==> config.mk <==
export PLATFORM = ihp-sg13g2
export DESIGN_NAME = codma_rd_burst_ctrl
export DESIGN_NICKNAME = d
export VERILOG_FILES = /design/src/rtl/codma_rd_burst_ctrl.sv
export SDC_FILE = /design/constraint.sdc
export NUM_CORES = 1
export LEC_CHECK = 0
export BUFFER_PORTS_ARGS = -buffer_cell sg13g2_buf_2
export CORE_MARGIN = 17
export CORE_UTILIZATION = 45
export CTS_CLUSTER_SIZE = 8
export DETAILED_ROUTE_END_ITERATION = 6
export HOLD_SLACK_MARGIN = 0.03
export PLACE_DENSITY = 0.69
export SLEW_MARGIN = 10
export SYNTH_ARGS = -nofsm -noshare
export SYNTH_HDL_FRONTEND = slang
export SYNTH_SLANG_ARGS = --single-unit
==> constraint.sdc <==
create_clock -name clk -period 2.6 [get_ports clk]
set_input_delay 0.52 -clock clk [delete_from_list [all_inputs] [get_ports clk]]
set_output_delay 0.52 -clock clk [all_outputs]
set_load 0.01 [all_outputs]
==> src/rtl/codma_rd_burst_ctrl.sv <==
// codma_rd_burst_ctrl: read-channel controller for the codma engine.
// Splits a read task into bus bursts of at most BURST_MAX beats, runs a
// request/grant handshake per burst and forwards read beats with one cycle
// of latency. Bus errors park the controller in RD_ERROR until err_clear.
// Optional build macro RD_TIMEOUT_EN adds a stall watchdog (TIMEOUT_CYC).

module codma_rd_burst_ctrl #(
    parameter int ADDR_W      = 32,
    parameter int DATA_W      = 32,
    parameter int LEN_W       = 8,
    parameter int BURST_MAX   = 4,
    parameter int TIMEOUT_CYC = 64
) (
    input  logic              clk,
    input  logic              reset,
    input  logic              start,
    input  logic [ADDR_W-1:0] start_addr,
    input  logic [LEN_W-1:0]  num_words,
    input  logic              err_clear,
    output logic              busy,
    output logic              done,
    output logic              error,
    output logic [1:0]        err_code,
    output logic              bus_req,
    output logic [ADDR_W-1:0] bus_addr,
    output logic [LEN_W-1:0]  bus_len,
    input  logic              bus_gnt,
    input  logic              bus_rd_valid,
    input  logic [DATA_W-1:0] bus_rd_data,
    input  logic              bus_err,
    output logic              data_valid,
    output logic [DATA_W-1:0] data_out,
    output logic              data_last
);

    typedef enum logic [1:0] {
        RD_IDLE    = 2'b00,
        RD_ASK     = 2'b01,
        RD_GRANTED = 2'b10,
        RD_ERROR   = 2'b11
    } rd_state_t;

    localparam logic [ADDR_W-1:0] BEAT_BYTES = ADDR_W'(DATA_W / 8);
    localparam logic [LEN_W-1:0]  BURST_LEN  = LEN_W'(BURST_MAX);
    localparam logic [LEN_W-1:0]  ONE_WORD   = LEN_W'(1);

    localparam logic [1:0] ERR_NONE     = 2'b00;
    localparam logic [1:0] ERR_BUS      = 2'b01;
    localparam logic [1:0] ERR_GNT_TO   = 2'b10;
    localparam logic [1:0] ERR_DATA_TO  = 2'b11;

    rd_state_t         state;
    rd_state_t         next_state;

    logic [ADDR_W-1:0] cur_addr;
    logic [LEN_W-1:0]  remaining;
    logic [LEN_W-1:0]  beat_cnt;
    logic [ADDR_W-1:0] bus_addr_q;
    logic [LEN_W-1:0]  bus_len_q;
    logic              data_valid_q;
    logic [DATA_W-1:0] data_out_q;
    logic              data_last_q;
    logic              done_q;
    logic [1:0]        err_code_q;

    logic              task_load;
    logic              zero_task;
    logic              beat_fire;
    logic              burst_end;
    logic              final_beat;
    logic              err_set;
    logic [1:0]        err_val;
    logic              stall_hit;

    logic [ADDR_W-1:0] addr_inc;
    logic [LEN_W-1:0]  remaining_dec;
    logic [LEN_W-1:0]  beat_cnt_inc;

    function automatic logic [LEN_W-1:0] clip_len(input logic [LEN_W-1:0] words);
        return (words > BURST_LEN) ? BURST_LEN : words;
    endfunction

    assign addr_inc      = cur_addr + BEAT_BYTES;
    assign remaining_dec = remaining - ONE_WORD;
    assign beat_cnt_inc  = beat_cnt + ONE_WORD;

`ifdef RD_TIMEOUT_EN
    localparam int STALL_W = $clog2(TIMEOUT_CYC + 1);

    logic [STALL_W-1:0] stall_cnt;
    logic               stalling;

    assign stalling  = ((state == RD_ASK) && !bus_gnt) ||
                       ((state == RD_GRANTED) && !bus_rd_valid && !bus_err);
    assign stall_hit = stalling && (stall_cnt == STALL_W'(TIMEOUT_CYC - 1));

    // Watchdog: counts consecutive stalled cycles, restarting on progress or state change
    always_ff @(posedge clk) begin
        if (reset) begin
            stall_cnt <= '0;
        end else if (!stalling || (next_state != state)) begin
            stall_cnt <= '0;
        end else begin
            stall_cnt <= stall_cnt + STALL_W'(1);
        end
    end
`else
    assign stall_hit = 1'b0;

    // TIMEOUT_CYC has no effect without the watchdog; referenced so every build elaborates it
    if (TIMEOUT_CYC < 1) begin : g_timeout_unused
    end
`endif

    // State register
    always_ff @(posedge clk) begin
        if (reset) begin
            state <= RD_IDLE;
        end else begin
            state <= next_state;
        end
    end

    // Next-state decode and per-cycle control strobes
    always_comb begin
        next_state = state;
        task_load  = 1'b0;
        zero_task  = 1'b0;
        beat_fire  = 1'b0;
        burst_end  = 1'b0;
        final_beat = 1'b0;
        err_set    = 1'b0;
        err_val    = ERR_NONE;
        case (state)
            RD_IDLE: begin
                if (start) begin
                    if (num_words != '0) begin
                        task_load  = 1'b1;
                        next_state = RD_ASK;
                    end else begin
                        zero_task = 1'b1;
                    end
                end
            end
            RD_ASK: begin
                if (bus_gnt) begin
                    next_state = RD_GRANTED;
                end else if (stall_hit) begin
                    err_set    = 1'b1;
                    err_val    = ERR_GNT_TO;
                    next_state = RD_ERROR;
                end
            end
            RD_GRANTED: begin
                if (bus_err) begin
                    err_set    = 1'b1;
                    err_val    = ERR_BUS;
                    next_state = RD_ERROR;
                end else if (bus_rd_valid) begin
                    beat_fire = 1'b1;
                    if (beat_cnt_inc == bus_len_q) begin
                        burst_end = 1'b1;
                        if (remaining == ONE_WORD) begin
                            final_beat = 1'b1;
                            next_state = RD_IDLE;
                        end else begin
                            next_state = RD_ASK;
                        end
                    end
                end else if (stall_hit) begin
                    err_set    = 1'b1;
                    err_val    = ERR_DATA_TO;
                    next_state = RD_ERROR;
                end
            end
            RD_ERROR: begin
                if (err_clear) begin
                    next_state = RD_IDLE;
                end
            end
            default: next_state = RD_IDLE;
        endcase
    end

    // Task bookkeeping: address, remaining words, beat count and burst descriptor
    always_ff @(posedge clk) begin
        if (reset) begin
            cur_addr   <= '0;
            remaining  <= '0;
            beat_cnt   <= '0;
            bus_addr_q <= '0;
            bus_len_q  <= '0;
        end else if (task_load) begin
            cur_addr   <= start_addr;
            remaining  <= num_words;
            beat_cnt   <= '0;
            bus_addr_q <= start_addr;
            bus_len_q  <= clip_len(num_words);
        end else if (beat_fire) begin
            cur_addr  <= addr_inc;
            remaining <= remaining_dec;
            if (burst_end) begin
                beat_cnt   <= '0;
                bus_addr_q <= addr_inc;
                bus_len_q  <= clip_len(remaining_dec);
            end else begin
                beat_cnt <= beat_cnt_inc;
            end
        end
    end

    // Registered beat forward plus completion pulse and error code
    always_ff @(posedge clk) begin
        if (reset) begin
            data_valid_q <= 1'b0;
            data_out_q   <= '0;
            data_last_q  <= 1'b0;
            done_q       <= 1'b0;
            err_code_q   <= ERR_NONE;
        end else begin
            data_valid_q <= beat_fire;
            data_last_q  <= final_beat;
            done_q       <= final_beat || zero_task;
            if (beat_fire) begin
                data_out_q <= bus_rd_data;
            end
            if (err_set) begin
                err_code_q <= err_val;
            end else if ((state == RD_ERROR) && err_clear) begin
                err_code_q <= ERR_NONE;
            end
        end
    end

    assign busy       = (state != RD_IDLE);
    assign error      = (state == RD_ERROR);
    assign bus_req    = (state == RD_ASK);
    assign bus_addr   = bus_addr_q;
    assign bus_len    = bus_len_q;
    assign err_code   = err_code_q;
    assign done       = done_q;
    assign data_valid = data_valid_q;
    assign data_out   = data_out_q;
    assign data_last  = data_last_q;

endmodule

=== Word level (Yosys, flattened, before mapping) ===
Cells that the tools add are included.

* Register bits: 127
* Input bits: 79
* Output and inout port bits: 80
* Logic and storage cells: 84

* Add/subtract/negate cells: 3
* Magnitude comparators: 2
* Equal/unequal tests: 11
* Muxes and demuxes: 46
* Reduce and logical (&&, ||, !) cells: 11

{| class="wikitable"
|+ Operators by type and width
! cell !! number
|-
| 32-bit 2-to-1 mux || 5
|-
| 8-bit 2-to-1 mux || 8
|-
| 32-bit by 3-bit adder with 32-bit output, second input constant || 1
|-
| 1-bit 2-to-1 mux || 23
|-
| 2-bit 2-to-1 mux || 9
|-
| 8-bit by 3-bit > comparator with 1-bit output, second input constant || 2
|-
| 8-bit by 1-bit adder with 8-bit output, second input constant || 1
|-
| 8-bit by 1-bit equality test with 1-bit output, second input constant || 1
|-
| 8-bit equality test || 1
|-
| 2-bit one-hot mux with 4 select lines || 1
|-
| 2-bit nonzero test || 4
|-
| 8-bit nonzero test || 1
|-
| 8-bit by 1-bit subtractor with 8-bit output, second input constant || 1
|-
| 2-bit inequality test, second input constant || 3
|-
| 3-bit inequality test, second input constant || 2
|-
| 6-bit AND reduction || 1
|-
| 2-bit equality test, second input constant || 2
|-
| 2-bit by 1-bit equality test with 1-bit output, second input constant || 1
|-
| 2-bit logical NOT || 1
|-
| 2-bit by 1-bit inequality test with 1-bit output, second input constant || 1
|-
| 2-bit AND reduction || 1
|-
| 2-bit OR reduction || 1
|-
| 1-bit logical AND || 1
|-
| 1-bit logical OR || 1
|}

=== Logic depth before layout (Yosys ltp) ===
* Depth after elaboration: 9
* Gate-level depth with buffers: 10
* Mapped depth without buffers: 6

=== Worst setup path after synthesis ===
No wires, ideal clock.

* Kind: in2reg
* Start: input port num_words[6]
* End: register cur_addr[21]
* Setup time: 122 ps
* Arrival time: 1,587 ps
* Required time: 2,478 ps
* Slack: 890 ps
* Stages: 10
* Buffers on the path: 4
* Cell sequence: nor4_1 -> nand3b_1 -> buf_1 -> nand2_1 -> buf_4 -> nand2_1 -> buf_1 -> buf_2 -> mux2_1 -> nor2_1

* Cells in the longest elaborated chain, start to end: 5
* Elaborated cells between the ends (all ways): 6
* Those cells by class: mux: 4; reduce/logical: 2

{| class="wikitable"
|+ RTL lines
! element !! RTL line !! text
|-
| start: declaration || 18 || <nowiki>input logic [LEN_W-1:0] num_words,</nowiki>
|-
| 8-bit nonzero test * || 137 || <nowiki>if (num_words != '0) begin</nowiki>
|-
| 1-bit 2-to-1 mux * || 137 ||
|-
| 1-bit 2-to-1 mux * || 136 || <nowiki>if (start) begin</nowiki>
|-
| 1-bit 2-to-1 mux * || 134 || <nowiki>case (state)</nowiki>
|-
| 32-bit 2-to-1 mux / 2-bit nonzero test (equally long branches) || n/a ||
|-
| end signal: assignment || 194 || <nowiki>cur_addr <= start_addr;</nowiki>
|-
| end signal: assignment || 200 || <nowiki>cur_addr <= addr_inc;</nowiki>
|-
| end: declaration || 55 || <nowiki>logic [ADDR_W-1:0] cur_addr;</nowiki>
|}

Mark *: on every way between the ends. The rest lies on a longest branch, timed or not.
A chain may end at the register's enable or synchronous reset.

=== Final worst setup path ===
* Start: register beat_cnt[1]
* End: register bus_addr_q[14], in the netlist bus_addr[14]

* Cells in the longest elaborated chain, start to end: 8

{| class="wikitable"
|+ RTL lines
! element !! RTL line !! text
|-
| start: declaration || 57 || <nowiki>logic [LEN_W-1:0] beat_cnt;</nowiki>
|-
| start signal: assignment || 207 || <nowiki>beat_cnt <= beat_cnt_inc;</nowiki>
|-
| 8-bit by 1-bit adder with 8-bit output || 85 || <nowiki>assign beat_cnt_inc = beat_cnt + ONE_WORD;</nowiki>
|-
| 8-bit equality test || 161 || <nowiki>if (beat_cnt_inc == bus_len_q) begin</nowiki>
|-
| 1-bit 2-to-1 mux || 161 ||
|-
| 1-bit 2-to-1 mux || 159 || <nowiki>end else if (bus_rd_valid) begin</nowiki>
|-
| 1-bit 2-to-1 mux || 155 || <nowiki>if (bus_err) begin</nowiki>
|-
| 1-bit 2-to-1 mux || 134 ||
|-
| 2-bit nonzero test (no source line) || n/a ||
|-
| 2-bit AND reduction (no source line) || n/a ||
|-
| end signal: assignment || 197 || <nowiki>bus_addr_q <= start_addr;</nowiki>
|-
| end signal: assignment || 204 || <nowiki>bus_addr_q <= addr_inc;</nowiki>
|-
| end: declaration || 58 || <nowiki>logic [ADDR_W-1:0] bus_addr_q;</nowiki>
|}

No other way between the ends.

==> impl_metrics.json <==
{
  "outcome": "finished with violations",
  "violations": "max-fanout violations",
  "finalHoldViolations": 0,
  "critPathMaxStageDelay_ps": 400,
  "dpl.hpwl_mm": 21.4,
  "max_slew_margin_pct": 82.5,
  "fin_crit_ps": 2050,
  "p_total_uw": 5800,
  "cp-endpoint": "bus_addr[14]",
  "vias": 6363,
  "clock_path_buffers": 3,
  "r2r-end": "bus_addr[14]",
  "fmax_mhz": 489,
  "ant_nets": 0,
  "rsz0062_at_grt": "false",
  "cp.depth": 9,
  "wl_per_cell_um": 24.5,
  "drc": 0,
  "cts.htree.levels": 5,
  "crit_chain": "nand2_1, buf_1, nor4_1, a221oi_1, nor4_2, buf_1, buf_1, o21ai_1, a21oi_1",
  "reg2reg_setup_slack_ps": 550,
  "fillers": 1479,
  "cts_setup_buffers": 0,
  "cts_root_buf": "buf_8",
  "yosys_most_used_dff": "dfrbpq_1",
  "initial_core_util_pct": 46.0,
  "dieArea_um2": 40000,
  "synthCells": 799,
  "gp_congestion": 0.505,
  "fin_crit_sh_pct": 78.7,
  "cap_violations": 0,
  "ys_top_cells_by_area": "dfrbpq_1, nand2_1, a21oi_1",
  "setup_viol": 0,
  "tritoncts": "done",
  "clk_latency_ps": 370,
  "crit_path_end_kind": "flip-flop",
  "drv_fanout": 1,
  "yosysSeqAreaShare_pct": 47.9,
  "required_ps": 2840,
  "nets": 1206,
  "postCtsHoldBufs": 0,
  "critPathBufInv": 3,
  "grt_start_max_net_pins": 17,
  "ys_top_cells_by_count": "nand2_1, dfrbpq_1, a21oi_1",
  "skew_ps": 8.58,
  "syn_area_um2": 12400,
  "antenna_found_initial": 0,
  "first_global_vias": 6539,
  "drtIter0Drc": 280,
  "criticalPathCategory": "flip-flop to flip-flop",
  "netlist.area_leader.share_pct": 47.9,
  "cp_common_cell": "buf_1",
  "synth_cell_types": 34,
  "portBuffers": 152,
  "syn_avg_cell_area_um2": 15.5,
  "synth_warnings": 1,
  "cp_slowest_cell": "nor4_2",
  "cts.sink_count": 121,
  "cp-start-kind": "flip-flop",
  "core_area_um2": 26900,
  "power_leakage_uw": 0.760,
  "hold_ws_ps": 291,
  "synth_top_area_cell": "dfrbpq_1",
  "ys_ff_latch": 121,
  "fin_ws_ps": 553,
  "tritoncts.num_buffers": 49,
  "critical_path.startpoint": "beat_cnt[1]",
  "route.metal3.wl_mm": 12.1,
  "worstMarginPinSlew_ps": 440,
  "gr-total-overflow": 0,
  "cts_resized": 0,
  "diodes": 0,
  "io_pins": 159,
  "ff2ff_path_depth": 9,
  "area_growth_pct": 30.4,
  "pre_cts_ws_ps": 397,
  "nWellTaps": 0,
  "metal2_length_mm": 14.9,
  "wl_metal4_um": 667,
  "peakVddDrop_v": 0.00566,
  "crit_arrival_ps": 2280,
  "reg2reg_from": "beat_cnt[1]",
  "grt_usage_pct": 9.23,
  "tns_ps": 0,
  "wl_mm": 27.7,
  "drive_gt1_share_pct": 18.7,
  "powerDensity_nw_per_um2": 359,
  "crit_family": "simple AND/OR/NAND/NOR gates",
  "grt_pass1_wl_mm": 42.6,
  "fp.dieW_um": 200,
  "crit_fanout": 8,
  "dr.pass1.iters": 4,
  "cts.reportedPaths.clkPinSlew_ps": 20,
  "rows": 43,
  "viasPerCell": 5.62,
  "synth_most_common_cell": "nand2_1",
  "hold_path_class": "flip-flop to flip-flop",
  "maxSlewViolCount": 0,
  "die_h_um": 200
}
## report_power, final
group	total [µW]	switching (µW)	internal (µW)
combinational	511	293	217
clock	2570	737	1830
sequential	2720	61.9	2660
## state kept, by name, indices dropped and copies added (netlist names)
signal,flops
err_code,1
bus_addr,32
done,1
remaining,8
data_last,1
bus_len,3
beat_cnt,8
state,2
cur_addr,32
data_valid,1
data_out,32
## per-layer routing
layer	vias to the layer above	share of wire, %	GRT usage [%]
Metal3	121	44	14.5
Metal2	2847	54	23.3
Metal5	-	0	0
Metal1	3395	-	-
Metal4	0	2.4	0
## cell families after synthesis
family	Yosys count	synth area share, %
buf+inv	105	6.48
compound gates	184	14.8
mux	28	4.10
other cells	2	0.117
flops	121	47.9
xor+xnor	34	3.98
simple gates	325	22.7
## final cells by class
type                            instances  area, µm²  share of cell area (%)
Sequential cell                       121       5930                    36.7
Multi-Input combinational cell        571       5640                    34.9
Timing Repair Buffer                  231       1980                    12.3
Clock buffer                           49       1500                    9.31
Tie cell                              127        922                    5.71
Inverter                               26        142                   0.876
Clock inverter                          7       38.1                   0.236
## layout by cell type, fill, tap and decap left out, drive strengths merged, types with 15 or more instances in the layout
cell / n
a21oi: 98
nand3: 36
and2: 20
nor2: 37
nand2: 132
mux2: 28
buf: 280
xnor2: 19
a221oi: 21
inv: 33
nor3: 20
o21ai: 50
nand4: 21
dfrbpq: 121
xor2: 15
tiehi: 121
## worst reg2reg max path, stage by stage (launching register included)
cell and delay, ps:
dfrbpq_1 250, nand2_1 130, buf_1 160, nor4_1 160, a221oi_1 140, nor4_2 400
buf_1 250, buf_1 230, o21ai_1 130, a21oi_1 90
## stage by stage
stage               std cells  utilization, %  cell area, µm²
detailed placement       1076            54.3           14600
finish                   1132            60.0           16200
global route             1132            60.0           16200
global placement         1076            54.3           14600
CTS                      1132            60.0           16200
floorplan                 924               -           13300
## worst min path at each step
| stage | from | end | slack (ps) | depth (start not counted) |
|---|---|---|---|---|
| global placement | data_out[14] | data_out[14] | 280 | 2 |
| detailed placement | bus_addr[29] | bus_addr[29] | 290 | 2 |
| floorplan | cur_addr[0] | cur_addr[0] | 280 | 2 |
| global route | bus_rd_data[18] | data_out[18] | 300 | 3 |
| finish | bus_addr[21] | bus_addr[21] | 290 | 2 |
| CTS | bus_addr[29] | bus_addr[29] | 290 | 2 |
Note: power is estimated with default switching activity, not from simulation.
